File: config.mk
export PLATFORM = asap7
export DESIGN_NAME = pot_sampler
export DESIGN_NICKNAME = d
export VERILOG_FILES = /design/src/rtl/pot_pkg.sv /design/src/rtl/spi_mstr16.sv /design/src/rtl/pot_sampler.sv
export SDC_FILE = /design/constraint.sdc
export NUM_CORES = 1
export LEC_CHECK = 0
export BUFFER_PORTS_ARGS = -buffer_cell BUFx4_ASAP7_75t_R
export CAP_MARGIN = 20
export CORE_MARGIN = 0.5
export CORE_UTILIZATION = 45
export CORNER = WC
export CTS_BUF_LIST = BUFx16f_ASAP7_75t_R
export CTS_CLUSTER_SIZE = 28
export DETAILED_ROUTE_END_ITERATION = 8
export MAX_ROUTING_LAYER = M5
export PLACE_DENSITY = 0.69
export SYNTH_ARGS = -nofsm -noshare
export SYNTH_HDL_FRONTEND = slang
export SYNTH_SLANG_ARGS = --single-unit
File: constraint.sdc
# times in ps, capacitances in fF
create_clock -name clk -period 520 [get_ports clk]
set_input_delay 104 -clock clk [delete_from_list [all_inputs] [get_ports clk]]
set_output_delay 104 -clock clk [all_outputs]
set_load 1 [all_outputs]
File: src/rtl/pot_pkg.sv
// Shared types for the pot sampler: channel enum, widths, SPI FSM states, command builder.
// Latency: none; this file holds types, constants and pure functions only.
// Backpressure: none.
package pot_pkg;
    localparam int NUM_CH     = 6;
    localparam int FRAME_BITS = 16;
    localparam int POT_W      = 12;

    typedef enum logic [2:0] {
        CH_LP  = 3'd0,
        CH_B1  = 3'd1,
        CH_B2  = 3'd2,
        CH_B3  = 3'd3,
        CH_HP  = 3'd4,
        CH_VOL = 3'd5
    } ch_e;

    typedef enum logic [1:0] {
        ST_IDLE,
        ST_PORCH,
        ST_SHIFT,
        ST_BACK
    } spi_state_e;

    // Round-robin successor, wrapping volume back to the low-pass pot.
    function automatic ch_e next_ch(input ch_e c);
        return (c == CH_VOL) ? CH_LP : ch_e'(c + 3'd1);
    endfunction

    // ADC command word: two leading zeros, channel, then don't-care zeros.
    function automatic logic [FRAME_BITS-1:0] adc_cmd(input ch_e c);
        return {2'b00, c, 11'b0};
    endfunction
endpackage

File: src/rtl/spi_mstr16.sv
// One 16-bit SPI mode-0 transaction: porch, 16 SCLK periods, back porch, then done.
// Latency: 34*SCLK_HALF clks from start to done; resp valid while done is high.
// Backpressure: start is ignored while busy; done is a single-clk pulse with no handshake.
module spi_mstr16 import pot_pkg::*; #(
    parameter int SCLK_HALF = 16
) (
    input  logic                  clk,
    input  logic                  rst,
    input  logic                  start,
    input  logic [FRAME_BITS-1:0] cmd,
    input  logic                  miso,
    output logic                  ss_n,
    output logic                  sclk,
    output logic                  mosi,
    output logic                  busy,
    output logic                  done,
    output logic [FRAME_BITS-1:0] resp
);
    localparam int L  = $clog2(SCLK_HALF);
    localparam int CW = L + 5;   // counts 32 half periods of SCLK
    localparam logic [CW-1:0] HALF_END = CW'(SCLK_HALF - 1);

    spi_state_e            state_q, state_nxt;
    logic [CW-1:0]         cnt_q, cnt_nxt, cnt_inc;
    logic                  ss_n_q, ss_n_nxt;
    logic                  sclk_q, sclk_nxt;
    logic                  mosi_q, mosi_nxt;
    logic [FRAME_BITS-1:0] tx_q, tx_nxt;
    logic [FRAME_BITS-1:0] rx_q, rx_nxt;

    assign cnt_inc = cnt_q + CW'(1);

    // Next-state and next-output decode; pins are registered so they never glitch.
    always_comb begin
        state_nxt = state_q;
        cnt_nxt   = cnt_q;
        ss_n_nxt  = ss_n_q;
        sclk_nxt  = sclk_q;
        mosi_nxt  = mosi_q;
        tx_nxt    = tx_q;
        rx_nxt    = rx_q;
        done      = 1'b0;
        case (state_q)
            ST_IDLE: begin
                if (start) begin
                    state_nxt = ST_PORCH;
                    cnt_nxt   = '0;
                    ss_n_nxt  = 1'b0;
                    sclk_nxt  = 1'b0;
                    mosi_nxt  = cmd[FRAME_BITS-1];          // MSB valid as SS_n falls
                    tx_nxt    = {cmd[FRAME_BITS-2:0], 1'b0};
                end
            end
            ST_PORCH: begin
                if (cnt_q == HALF_END) begin
                    state_nxt = ST_SHIFT;
                    cnt_nxt   = '0;
                end else begin
                    cnt_nxt = cnt_inc;
                end
            end
            ST_SHIFT: begin
                cnt_nxt = cnt_inc;
                // Every SCLK_HALF clks the clock toggles; odd half periods are high.
                if (cnt_inc[L-1:0] == '0) begin
                    if (cnt_inc[L]) begin
                        sclk_nxt = 1'b1;
                        rx_nxt   = {rx_q[FRAME_BITS-2:0], miso};
                    end else begin
                        sclk_nxt = 1'b0;
                        mosi_nxt = tx_q[FRAME_BITS-1];
                        tx_nxt   = {tx_q[FRAME_BITS-2:0], 1'b0};
                    end
                end
                if (cnt_q == '1) begin
                    state_nxt = ST_BACK;
                    cnt_nxt   = '0;
                end
            end
            ST_BACK: begin
                if (cnt_q == HALF_END) begin
                    state_nxt = ST_IDLE;
                    cnt_nxt   = '0;
                    ss_n_nxt  = 1'b1;
                    mosi_nxt  = 1'b0;
                    done      = 1'b1;
                end else begin
                    cnt_nxt = cnt_inc;
                end
            end
            default: state_nxt = ST_IDLE;
        endcase
    end

    // State and pin registers; reset drops any frame in flight immediately.
    always_ff @(posedge clk) begin
        if (rst) begin
            state_q <= ST_IDLE;
            cnt_q   <= '0;
            ss_n_q  <= 1'b1;
            sclk_q  <= 1'b0;
            mosi_q  <= 1'b0;
            tx_q    <= '0;
            rx_q    <= '0;
        end else begin
            state_q <= state_nxt;
            cnt_q   <= cnt_nxt;
            ss_n_q  <= ss_n_nxt;
            sclk_q  <= sclk_nxt;
            mosi_q  <= mosi_nxt;
            tx_q    <= tx_nxt;
            rx_q    <= rx_nxt;
        end
    end

    assign ss_n = ss_n_q;
    assign sclk = sclk_q;
    assign mosi = mosi_q;
    assign busy = (state_q != ST_IDLE);
    assign resp = rx_q;
endmodule

File: src/rtl/pot_sampler.sv
// Round-robin sampler of six pots through a 16-bit SPI ADC into registered pot outputs.
// Latency: one frame (GAP + 34*SCLK_HALF clks) per channel; data lands one frame after its request.
// Backpressure: none; pot_upd pulses one clk per write. POT_FILTER_EN enables 2-tap averaging.
module pot_sampler import pot_pkg::*; #(
    parameter int SCLK_HALF = 16,
    parameter int GAP       = 16
) (
    input  logic             clk,
    input  logic             rst,
    output logic             SS_n,
    output logic             SCLK,
    output logic             MOSI,
    input  logic             MISO,
    output logic [POT_W-1:0] lp_pot,
    output logic [POT_W-1:0] b1_pot,
    output logic [POT_W-1:0] b2_pot,
    output logic [POT_W-1:0] b3_pot,
    output logic [POT_W-1:0] hp_pot,
    output logic [POT_W-1:0] volume,
    output logic             pot_upd,
    output logic [2:0]       pot_ch
);
    localparam int GW = $clog2(GAP + 1);

    logic [GW-1:0]         gap_q;
    logic                  start, busy, done;
    logic [FRAME_BITS-1:0] resp;
    logic [3:0]            resp_unused;
    logic [POT_W-1:0]      new_val, wr_val;
    ch_e                   ch_q, prev_q;
    logic                  discard_q;
    logic                  pot_upd_q;
    logic [2:0]            pot_ch_q;
    logic [POT_W-1:0]      pot_q [NUM_CH];

    assign start       = !busy && (gap_q == GW'(GAP - 1));
    assign new_val     = resp[POT_W-1:0];
    assign resp_unused = resp[FRAME_BITS-1:POT_W];   // ADC pads the top nibble

    spi_mstr16 #(.SCLK_HALF(SCLK_HALF)) u_spi (
        .clk   (clk),
        .rst   (rst),
        .start (start),
        .cmd   (adc_cmd(ch_q)),
        .miso  (MISO),
        .ss_n  (SS_n),
        .sclk  (SCLK),
        .mosi  (MOSI),
        .busy  (busy),
        .done  (done),
        .resp  (resp)
    );

    // Counts SS_n-high clks between frames; restarts whenever a frame runs.
    always_ff @(posedge clk) begin
        if (rst) begin
            gap_q <= '0;
        end else if (busy || start) begin
            gap_q <= '0;
        end else begin
            gap_q <= gap_q + GW'(1);
        end
    end

`ifdef POT_FILTER_EN
    logic [NUM_CH-1:0] primed_q;
    logic [POT_W:0]    avg_sum;

    // Average of stored and fresh sample, rounded up; first sample per channel loads raw.
    always_comb begin
        avg_sum = {1'b0, pot_q[prev_q]} + {1'b0, new_val} + {{POT_W{1'b0}}, 1'b1};
        wr_val  = primed_q[prev_q] ? POT_W'(avg_sum >> 1) : new_val;
    end

    // Remembers which channels already hold a real sample since reset.
    always_ff @(posedge clk) begin
        if (rst) begin
            primed_q <= '0;
        end else if (done && !discard_q) begin
            primed_q[prev_q] <= 1'b1;
        end
    end
`else
    assign wr_val = new_val;
`endif

    // Channel sequencing and pot write-back when each frame completes.
    always_ff @(posedge clk) begin
        if (rst) begin
            for (int i = 0; i < NUM_CH; i++) pot_q[i] <= '0;
            ch_q      <= CH_LP;
            prev_q    <= CH_LP;
            discard_q <= 1'b1;
            pot_upd_q <= 1'b0;
            pot_ch_q  <= 3'd0;
        end else begin
            pot_upd_q <= 1'b0;
            if (done) begin
                prev_q <= ch_q;
                ch_q   <= next_ch(ch_q);
                // The first frame's response belongs to no requested channel.
                if (discard_q) begin
                    discard_q <= 1'b0;
                end else begin
                    pot_q[prev_q] <= wr_val;
                    pot_upd_q     <= 1'b1;
                    pot_ch_q      <= prev_q;
                end
            end
        end
    end

    assign lp_pot  = pot_q[CH_LP];
    assign b1_pot  = pot_q[CH_B1];
    assign b2_pot  = pot_q[CH_B2];
    assign b3_pot  = pot_q[CH_B3];
    assign hp_pot  = pot_q[CH_HP];
    assign volume  = pot_q[CH_VOL];
    assign pot_upd = pot_upd_q;
    assign pot_ch  = pot_ch_q;
endmodule

# After elaboration in Yosys (flattened, before gate mapping)
# Memory sizes are Yosys's and may differ from the RTL's.
# Cells that the tools add are included.
dict set report totals {
  regBits 58
  ram_bits 72
  input_bits 3
  word_cells 85
  n_memories 1
}
# memory depth width read_ports rd_ports_with_merged_regs wr line_no
set mem_list {}
lappend mem_list {pot_q 6 12 6 0 6 pot_sampler.sv:34} ;# logic [POT_W-1:0] pot_q [NUM_CH];
dict set report classes {
  n_addsub 3
  eq_ne 13
  mux 35
  n_bitwise 1
  n_reduce_logical 19
}
# op n
set ops {}
lappend ops {{$mux 16} 3}
lappend ops {{$pmux 16 s2} 1}
lappend ops {{$mux 9} 3}
lappend ops {{$pmux 9 s3} 1}
lappend ops {{$mux 1} 16}
lappend ops {{$mux 12} 1}
lappend ops {{$reduce_or 12->1} 1}
lappend ops {{$add 9x1->9 const B} 1}
lappend ops {{$eq 9x4->1 const B} 1}
lappend ops {{$eq 9x9->1 const B} 1}
lappend ops {{$reduce_and 3->1} 3}
lappend ops {{$mux 2} 4}
lappend ops {{$ne 2x1->1 const B} 4}
lappend ops {{$pmux 2 s4} 1}
lappend ops {{$reduce_and 4->1} 2}
lappend ops {{$mux 3} 2}
lappend ops {{$reduce_bool 2->1} 3}
lappend ops {{$add 5x1->5 const B} 1}
lappend ops {{$eq 5x4->1 const B} 1}
lappend ops {{$reduce_and 5->1} 1}
lappend ops {{$eq 2x2->1 const B} 2}
lappend ops {{$logic_not 4->1} 1}
lappend ops {{$ne 2x2->1 const B} 2}
lappend ops {{$pmux 1 s2} 2}
lappend ops {{other kinds (12)} 13}

# Depth between registers and ports, before layout
# Gate-level depths: netlist (run 1).
dict set report depth {
  word_depth 8
  mapped_depth 9
  depth_no_buf 5
}

# Cells and area by module
# From an unflattened synthesis (run 1), not the netlist that was laid out.
dict set report hier_totals {
  hier_cells 699
  area_unflattened_um2 89.098
}
# module instances cells_per_inst area_each_um2 seq_area_each_um2
set by_module_without_submodules {}
lappend by_module_without_submodules {pot_sampler 1 407 53.232 25.661}
lappend by_module_without_submodules {spi_mstr16 1 292 35.867 13.122}

# Worst setup path before layout (run 1)
# OpenSTA, ideal clock, no wires.
dict set report synth_timing {
  path_type {register to register}
  startpoint {register u_spi.cnt_q[1]}
  endpoint {memory pot_q[2][11]}
  t_arrival_ps 491.9
  t_required_ps 490.1
  setup_slack_ps -1.8
  path_stages_with_launch 8
  path_buffers 2
  synth_period_minus_slack_ps 521.8
  path_cell_list {DFFHQNx1 -> OR4x1 -> BUFx3 -> OR4x1 -> OR5x1 -> BUFx6f -> OR3x1 -> AOI21x1}
}
# element line_no
set synth_lines {}
lappend synth_lines {{from (decl)} spi_mstr16.sv:24} ;# logic [CW-1:0] cnt_q, cnt_nxt, cnt_inc;
lappend synth_lines {{from (signal assigned)} spi_mstr16.sv:107} ;# cnt_q <= cnt_nxt;
lappend synth_lines {{to (decl)} pot_sampler.sv:34}

==> impl_metrics.ini, run 1 <==
[outcome]
status = finished, final reports clean

[detailed_routing]
route.layer.m2.wl_um = 628
postRouteAntennaNets = 0
wire_length_after_detailed_routing_mm = 1.47
first_pass_iters = 4
post-route-drc-count = 0
wl_m3_um = 702
ratio_of_routed_vias_to_standard_cells = 6.65
drt-wirelength-per-cell_um = 1.83
m4RoutedLength_um = 90
routed-via-count = 5361
dr.first_iter.drc_count = 162

[hold_path]
hold_class = flop to flop
min-delay-start = discard_q$_SDFFE_PP1P_

[power_and_ir_drop]
p_seq_share_pct = 41.1
power-per-cell-area_nw_per_um2 = 5570
power.combinational.fraction_pct = 2.7
switching_share_pct = 20.3
total_switching_power_w = 0.000107
maximum_vdd_drop_uv = 2100
power.static_leakage_nw = 1450
intPower_w = 0.000419
clock_power_share_pct = 56.2

[floorplan]
die_height_um = 14.3
total_number_of_placement_rows = 49
design.core.area_um2 = 175
fp.dieArea_um2 = 205
io_pins = 82
initial_utilization_pct = 45.6
die-width_um = 14.3

[clock_network]
cts_tree = done
cts-resized-gates = 0
tritoncts.num_buffers = 17
clock_insertion_delay_at_the_later_pin_of_the_skew_report_ps = 82
cts_max_level = 4
cts.clk_slew.worst_paths_ps = 15
cell_at_the_root_of_the_clock_tree = BUFx16f_ASAP7_75t_R
cts.sinks = 118
total_setup_buffers_inserted_after_cts = 0
cts_hold_buffers = 0
cts-root-to-sink-buffers = 2

[sta]
clock-skew-final_ps = 7.70
finalMaxSlewViolations = 0
setup_repair_after_global_routing_missed_its_margin = false
setup_violations = 0
report.final.hold_viol_count = 0
max_clk_rate_ghz = 1.99
worst_margin_slew_ps = 258
final.period_utilization_pct = 96.8
max_slew_margin_vs_limit_pct = 19.5
post-route-min-period_ps = 504

[finish]
layout.core_utilization_pct = 54.2
post_layout_nonfiller_instances = 806
p_r_area_growth_vs_syn_pct = 18.7
multi_input_comb_area_um2 = 35.8
layout-drive-gt1-share_pct = 26.1
finalNetCount = 698
antenna_cells = 0
register_area_um2 = 34.4
fill_cells = 844

[grt]
global_route_wire_length_before_repair_mm = 2.41
gr-usage-m4_pct = 2.99
m2_usage_pct = 21.2
track_usage_pct = 11.8
global_route.usage.m3_pct = 17.0
overflow = 0
grt_max_degree = 50
global_routing_s_busiest_layer = M2
vias_in_the_first_global_route = 5070

[critical_path]
worst_ep_required_time_ps = 583
cp_num_buf_inv = 1
cell_seen_most_often_among_critical_path_stages = OR4x1_ASAP7_75t_R
worst_path_largest_cell_delay_ps = 136
endpoint_kind = flop
crit_path_start_kind = flop
critical_path.max_fanout = 16
slowest_stage = OR5x1_ASAP7_75t_R
criticalPathCategory = flop to flop
critical-path-top-delay-family = simple AND/OR/NAND/NOR gates
startpoint = u_spi.cnt_q[3]$_SDFFE_PP0P_
crit-reg2reg-launch = u_spi.cnt_q[3]$_SDFFE_PP0P_
crit_chain = OR4x1 > OR4x1 > OR5x1 > BUFx2 > NAND2x1 > AOI21x1
worst-endpoint-arrival_ps = 567

[placement]
port_buffers = 81
place_inst = 774
gp_routability_congestion = 0.584
hpwlAfterDp_mm = 1.04

[synth]
synth.cell_area_um2 = 79.9
synthDominantAreaCellType = DFFHQNx1_ASAP7_75t_R
netlist.area_leader.share_pct = 43.1
sequential_fraction_of_the_synthesis_area_pct = 43.1
synth_commonest_cells = DFFHQNx1_ASAP7_75t_R (118), INVx1_ASAP7_75t_R (105), NAND2x1_ASAP7_75t_R (64)
yosys_warnings = 1
synth_fp_nets = 639
syn_area_per_cell_um2 = 0.126
yosys-top-cells-area = DFFHQNx1_ASAP7_75t_R (43%), NAND2x1_ASAP7_75t_R (7.0%), INVx1_ASAP7_75t_R (5.8%)
synth_top_flop_cell = DFFHQNx1_ASAP7_75t_R
yosys.cell_types.count = 25
yosys_register_bits = 118
post_synthesis_async_set_or_reset_flop_share_pct = 0
postSynthCellCount = 636
most_instantiated_library_cell_after_synthesis = DFFHQNx1_ASAP7_75t_R

[job]
max-cap-violations = 0
per-layer routing:
layer / vias to the layer above / part of all wire, %
M2: 2866 / 43
M4: 67 / 6.1
M3: 250 / 48
M7: - / 0
M5: 0 / 3.5
M1: 2178 / -
M6: 0 / 0
stage by stage:
step | hold WS [ps] | total power [W] | cell area (um2) | setup TNS, ps | worst slack (ps)
CTS | 85.2 | 0.000530 | 94.8 | 0 | 19.9
global route | 86.1 | 0.000538 | 94.8 | 0 | 5.90
finish | 84.7 | 0.000528 | 94.8 | 0 | 16.4
floorplan | 81.7 | 0.000235 | 79.9 | -20.9 | -1.79
detailed placement | 84.6 | 0.000236 | 88.0 | 0 | 30.4
global placement | 83.9 | 0.000236 | 88.0 | 0 | 39.2
worst paths after layout:
kind	cells past startpoint	end	slack [ps]
setup / recovery	6	pot_q[0][3]$_SDFFCE_PN0P_	16
hold / removal	1	discard_q$_SDFFE_PP1P_	85
setup reg to reg	6	pot_q[0][3]$_SDFFCE_PN0P_	16
hold reg to reg	1	discard_q$_SDFFE_PP1P_	85
layout by cell type (no fill, tap or decap):
cell,count
DFFHQNx1_ASAP7_75t_R,118
INVx1_ASAP7_75t_R,108
BUFx3_ASAP7_75t_R,1
INVx2_ASAP7_75t_R,8
INVx3_ASAP7_75t_R,2
OR5x1_ASAP7_75t_R,7
BUFx6f_ASAP7_75t_R,2
AND5x1_ASAP7_75t_R,6
NAND2x1_ASAP7_75t_R,64
NOR2x1_ASAP7_75t_R,25
BUFx5_ASAP7_75t_R,3
OA21x2_ASAP7_75t_R,8
BUFx4_ASAP7_75t_R,81
AO21x1_ASAP7_75t_R,36
XNOR2x2_ASAP7_75t_R,4
AO221x1_ASAP7_75t_R,1
BUFx16f_ASAP7_75t_R,19
OAI21x1_ASAP7_75t_R,17
AOI211x1_ASAP7_75t_R,1
AOI21x1_ASAP7_75t_R,35
XOR2x2_ASAP7_75t_R,1
BUFx2_ASAP7_75t_R,19
OR2x2_ASAP7_75t_R,3
NOR3x1_ASAP7_75t_R,26
AND2x2_ASAP7_75t_R,8
OR4x1_ASAP7_75t_R,9
AND4x1_ASAP7_75t_R,6
OA211x2_ASAP7_75t_R,26
OR3x1_ASAP7_75t_R,52
AND3x1_ASAP7_75t_R,12
worst reg2reg max path: cells and delay by family, from the launching register on:
kind / cells / stage delay [ps]
and+or+nand+nor: 4 / 307
buffers and inverters: 1 / 80
DFF: 1 / 78
AOI/OAI and AO/OA: 1 / 19
layout make-up:
cell class	count	area share [%]
clock buffers	19	6.43
repair buffers	106	10.9
well taps	98	3.01
inverters	105	4.86
flip-flops and latches	118	36.3
multi-input cells	347	37.7
clock inverters	13	0.769
flip-flops by register name (all words and copies together) (netlist names):
signal,cells
u_spi.mosi,1
prev_q,3
u_spi.sclk,1
u_spi.cnt_q,9
u_spi.state_q,2
pot_q,72
discard_q,1
pot_upd,1
u_spi.resp,12
u_spi.ss_n,1
gap_q,5
pot_ch,3
u_spi.tx_q,4
ch_q,3
power groups by stage:
stage	Sequential [W]	Combinational, W	Clock (W)
after floorplan	0.000222	0.0000132	0
after global placement	0.000222	0.0000140	0
after detailed placement	0.000222	0.0000142	0
after global routing	0.000217	0.0000149	0.000307
final	0.000217	0.0000142	0.000297
after CTS	0.000217	0.0000142	0.000299
cell families after synthesis:
group           after synthesis  share of synthesized area [%]
compound gates              124                           16.8
xor+xnor                      5                           1.00
buf+inv                     171                           12.2
flops                       118                           43.1
simple gates                218                           27.0
Power figures use the tool's default switching activity.
==> inputs of run 2 (changes only) <==
==> constraint.sdc (replaced) <==
# times in ps, capacitances in fF
create_clock -name clk -period 520 [get_ports clk]
set_input_delay 26 -clock clk [delete_from_list [all_inputs] [get_ports clk]]
set_output_delay 26 -clock clk [all_outputs]
set_load 1 [all_outputs]
==> run 2 against run 1 <==
Compared with the run above:
- final area shrank 0.48%
- flip-flop and latch count is the same
- total power shrank 3.7%
- clock power shrank 6.7%
- global-route usage shrank 0.20 points
- highest routed layer unchanged
==> impl_metrics.ini, run 2 (synthesized netlist as in run 1, its figures left out) <==
[outcome]
status = finished, final reports clean

[finish]
p_r_area_growth_vs_syn_pct = 18.2
final_cell_mix = DFFHQNx1_ASAP7_75t_R (118), INVx1_ASAP7_75t_R (106), BUFx4_ASAP7_75t_R (81)
finalNetCount = 698
layout-drive-gt1-share_pct = 26.4
finish.instance_area_um2 = 94.4
largest_reg_flops = 72
antenna_cells = 0
most_flop_heavy_register = pot_q
final_common_cell = DFFHQNx1_ASAP7_75t_R

[power_and_ir_drop]
total_switching_power_w = 0.000107
p_seq_share_pct = 42.7
finalPower_w = 0.000508
power-per-cell-area_nw_per_um2 = 5390
switching_share_pct = 21.0
maximum_vdd_drop_uv = 3060
clock_power_share_pct = 54.5
intPower_w = 0.000400
power.combinational.fraction_pct = 2.8
power.static_leakage_nw = 1450

[clock_network]
cts_hold_buffers = 1
cts-resized-gates = 0
clock_insertion_delay_at_the_later_pin_of_the_skew_report_ps = 80
cell_at_the_root_of_the_clock_tree = BUFx16f_ASAP7_75t_R
cts-root-to-sink-buffers = 2
cts.sinks = 118
tritoncts.num_buffers = 17
cts_tree = done
cts_max_level = 4
cts.clk_slew.worst_paths_ps = 15
total_setup_buffers_inserted_after_cts = 0

[detailed_routing]
drt-wirelength-per-cell_um = 1.81
wl_m3_um = 697
first_pass_iters = 4
ratio_of_routed_vias_to_standard_cells = 6.63
m4RoutedLength_um = 87
routed-via-count = 5342
postRouteAntennaNets = 0
wire_length_after_detailed_routing_mm = 1.46
post-route-drc-count = 0
route.layer.m2.wl_um = 626
dr.first_iter.drc_count = 153

[sta]
final.period_utilization_pct = 94.0
setup_repair_after_global_routing_missed_its_margin = false
max_slew_margin_vs_limit_pct = 30.3
clock-skew-final_ps = 7.47
setup_violations = 0
report.final.hold_viol_count = 0
hold_ws_ps = 11.3
finalMaxSlewViolations = 0
max_clk_rate_ghz = 2.05
worst_margin_slew_ps = 223
postLayoutSetupSlackWorst_ps = 31.0
post-route-min-period_ps = 489

[critical_path]
crit_path_start_kind = flop
worst-endpoint-arrival_ps = 551
worst_ep_required_time_ps = 583
reg2reg_depth = 6
criticalPathCategory = flop to flop
endpoint_kind = flop
critical_path.max_fanout = 16

[grt]
vias_in_the_first_global_route = 5026
grt_max_degree = 36
overflow = 0
track_usage_pct = 11.6
global_route_wire_length_before_repair_mm = 2.35

[floorplan]
design.core.area_um2 = 175
die-width_um = 14.3
total_number_of_placement_rows = 49
die_height_um = 14.3
initial_utilization_pct = 45.6
fp.dieArea_um2 = 205
io_pins = 82

[job]
max-cap-violations = 0

[placement]
place_ws_ps = 41.2
gp_routability_congestion = 0.573
port_buffers = 81
hpwlAfterDp_mm = 1.04
postPlaceCellArea_um2 = 87.9

[hold_path]
hold_path_depth = 2
hold_class = input port to flop
-- run 2: layout make-up --
cell class	instances	area, um2
Clock buffer	17	5.45
Clock inverter	15	0.904
Fill cell	872	80.7
Inverter	105	4.61
Multi-Input combinational cell	347	35.8
Sequential cell	118	34.4
Tap cell	98	2.86
Timing Repair Buffer	106	10.4
-- run 2: metrics by stage --
stage	util (%)	cells	setup TNS, ps
floorplan	-	636	-20.9
global placement	50.2	773	0
detailed placement	50.2	773	0
CTS	53.9	806	0
global route	53.9	806	0
finish	53.9	806	0
-- run 2: worst paths after layout --
path | to | start | slack, ps
max reg2reg | pot_q[0][9]$_SDFFCE_PN0P_ | u_spi.cnt_q[3]$_SDFFE_PP0P_ | 31
max | pot_q[0][9]$_SDFFCE_PN0P_ | u_spi.cnt_q[3]$_SDFFE_PP0P_ | 31
min | u_spi.resp[0]$_SDFFE_PP0P_ | MISO | 11
min reg2reg | discard_q$_SDFFE_PP1P_ | discard_q$_SDFFE_PP1P_ | 86
-- run 2: worst max-delay path: stages, from the launching register on --
cell	delay [ps]
DFFHQNx1_ASAP7_75t_R	78
OR4x1_ASAP7_75t_R	67
OR4x1_ASAP7_75t_R	75
OR5x1_ASAP7_75t_R	135
BUFx2_ASAP7_75t_R	69
NAND2x1_ASAP7_75t_R	26
AOI21x1_ASAP7_75t_R	18
-- run 2: power by group through the flow --
stage          sequential [W]  clock, W  combinational [W]
6_report             0.000217  0.000277          0.0000143
5_1_grt              0.000217  0.000288          0.0000149
4_1_cts              0.000217  0.000280          0.0000142
3_5_place_dp         0.000222         0          0.0000141
3_3_place_gp         0.000222         0          0.0000139
2_1_floorplan        0.000222         0          0.0000132
-- run 2: routing by layer --
layer,global-route usage [%],part of all wire (%)
M5,3.45,3.5
M3,16.6,48
M7,-,0
M4,2.97,6.0
M2,20.8,43
M6,-,0
==> inputs of run 3 (changes only) <==
--- a/config.mk
+++ b/config.mk
@@ -14,7 +14,7 @@
 export CTS_CLUSTER_SIZE = 28
 export DETAILED_ROUTE_END_ITERATION = 8
 export MAX_ROUTING_LAYER = M5
-export PLACE_DENSITY = 0.69
+export PLACE_DENSITY_LB_ADDON = 0.1
 export SYNTH_ARGS = -nofsm -noshare
 export SYNTH_HDL_FRONTEND = slang
 export SYNTH_SLANG_ARGS = --single-unit
==> run 3 against run 2 <==
Compared with the run above:
- final area barely moved
- total power grew 2.0%
- critical path depth did not move
- first-iteration DRC count increased by 14%
- sequential share of layout area is essentially flat
- non-clock buffer count is 3 lower
- flip-flop and latch count did not move
- sequential power about the same
- worst hold slack lost 2.5 ps
- combinational power hardly changed
- highest routed layer unchanged
==> impl_metrics.ini, run 3 (synthesized netlist as in run 1, its figures left out) <==
[outcome]
status = finished, final reports clean

[finish]
finish.instance_area_um2 = 94.3
layout-drive-gt1-share_pct = 26.1
final_cell_mix = DFFHQNx1_ASAP7_75t_R (118), INVx1_ASAP7_75t_R (106), BUFx4_ASAP7_75t_R (81)
antenna_cells = 0
largest_reg_flops = 72
finalNetCount = 695
most_flop_heavy_register = pot_q
multi_input_comb_area_um2 = 35.8
register_area_um2 = 34.4
p_r_area_growth_vs_syn_pct = 18.1
fill_cells = 910
final_common_cell = DFFHQNx1_ASAP7_75t_R

[clock_network]
cts-resized-gates = 0
tritoncts.num_buffers = 17
clock_insertion_delay_at_the_later_pin_of_the_skew_report_ps = 80
cell_at_the_root_of_the_clock_tree = BUFx16f_ASAP7_75t_R
cts-root-to-sink-buffers = 2
cts_hold_buffers = 0
cts_max_level = 4
cts.clk_slew.worst_paths_ps = 15
cts.sinks = 118
total_setup_buffers_inserted_after_cts = 0
cts_tree = done

[critical_path]
reg2reg_depth = 6
criticalPathCategory = flop to flop
endpoint_kind = flop
worst_path_largest_cell_delay_ps = 127
slowest_stage = OR5x1_ASAP7_75t_R
crit_chain = OR4x1 > OR4x1 > OR5x1 > BUFx2 > NAND2x1 > AOI21x1
critical_path.max_fanout = 14
reg2reg_setup_slack_ps = 23
crit_path_start_kind = flop
cell_seen_most_often_among_critical_path_stages = OR4x1_ASAP7_75t_R
worst_ep_required_time_ps = 583
reg2reg_to = pot_q[0][6]$_SDFFCE_PN0P_
worst-endpoint-arrival_ps = 560
crit-reg2reg-launch = u_spi.cnt_q[3]$_SDFFE_PP0P_

[detailed_routing]
routed-via-count = 5287
wire_length_after_detailed_routing_mm = 1.50
first_pass_iters = 4
dr.first_iter.drc_count = 175
postRouteAntennaNets = 0
wl_m3_um = 720
post-route-drc-count = 0
m4RoutedLength_um = 72
drt-wirelength-per-cell_um = 1.86
route.layer.m2.wl_um = 657
ratio_of_routed_vias_to_standard_cells = 6.58

[placement]
gp_routability_congestion = 0.575
postPlaceCellArea_um2 = 87.7
hpwlAfterDp_mm = 1.04
port_buffers = 81

[power_and_ir_drop]
switching_share_pct = 20.7
power-per-cell-area_nw_per_um2 = 5500
finalPower_w = 0.000519
intPower_w = 0.000410
power.combinational.fraction_pct = 2.7
maximum_vdd_drop_uv = 2140
p_seq_share_pct = 41.9
clock_power_share_pct = 55.4
power.static_leakage_nw = 1440
total_switching_power_w = 0.000108

[floorplan]
initial_utilization_pct = 45.6
fp.dieArea_um2 = 205
die-width_um = 14.3
die_height_um = 14.3
io_pins = 82
total_number_of_placement_rows = 49
design.core.area_um2 = 175

[sta]
report.final.hold_viol_count = 0
worst_margin_slew_ps = 258
clock-skew-final_ps = 6.51
setup_repair_after_global_routing_missed_its_margin = false
max_clk_rate_ghz = 2.01
final.period_utilization_pct = 95.6
finalMaxSlewViolations = 0
hold_ws_ps = 8.79
post-route-min-period_ps = 497
max_slew_margin_vs_limit_pct = 19.3
setup_violations = 0

[hold_path]
min-delay-start = MISO
min_to = u_spi.resp[0]$_SDFFE_PP0P_
hold_path_depth = 2
hold_class = input port to flop

[grt]
global_route_wire_length_before_repair_mm = 2.44
track_usage_pct = 12.0
overflow = 0
vias_in_the_first_global_route = 5015
grt_max_degree = 58

[job]
max-cap-violations = 0
run 3: routing by layer:
metal	global-route usage [%]	part of all wire (%)	vias up
M5	3.17	3.1	0
M4	2.81	4.8	58
M7	-	0	-
M3	17.1	48	204
M6	-	0	0
M1	-	-	2172
M2	22.2	44	2853
run 3: metrics by stage:
step	utilization, %	setup slack [ps]	cells	TNS (ps)
final	53.9	23.0	803	0
after global routing	53.9	4.34	803	0
after CTS	53.9	22.6	803	0
after detailed placement	50.1	32.2	771	0
after global placement	50.1	37.5	771	0
after floorplan	-	-1.79	636	-20.9
run 3: layout make-up:
type	instances	area share, %
clock buffer	18	6.12
clock inverter	14	0.881
inverter	105	4.88
multi-input combinational	347	37.9
sequential	118	36.5
tap	98	3.03
timing repair buffer	103	10.7
run 3: worst max-delay path by stage:
stage	start	endpoint	slack, ps
detailed placement	u_spi.cnt_q[3]$_SDFFE_PP0P_	pot_q[0][2]$_SDFFCE_PN0P_	32
global route	u_spi.cnt_q[3]$_SDFFE_PP0P_	pot_q[0][2]$_SDFFCE_PN0P_	4
floorplan	u_spi.cnt_q[1]$_SDFFE_PP0P_	pot_q[2][11]$_SDFFCE_PN0P_	-2
CTS	u_spi.cnt_q[3]$_SDFFE_PP0P_	pot_q[0][2]$_SDFFCE_PN0P_	23
finish	u_spi.cnt_q[3]$_SDFFE_PP0P_	pot_q[0][6]$_SDFFCE_PN0P_	23
global placement	u_spi.cnt_q[3]$_SDFFE_PP0P_	pot_q[0][8]$_SDFFCE_PN0P_	37
run 3: worst max-delay path: cells and delay by family, from the launching register on:
family / cells / cell delay, ps
AND/OR/NAND/NOR: 4 / 297
flip-flops: 1 / 89
buffers and inverters: 1 / 72
AO/OA/AOI/OAI: 1 / 18
run 3: power groups by stage:
stage	registers, W	clock network (W)	logic, W
after floorplan	0.000222	0	0.0000132
after global placement	0.000222	0	0.0000141
after detailed placement	0.000222	0	0.0000142
after CTS	0.000217	0.000290	0.0000143
after global routing	0.000217	0.000300	0.0000148
final	0.000217	0.000287	0.0000142
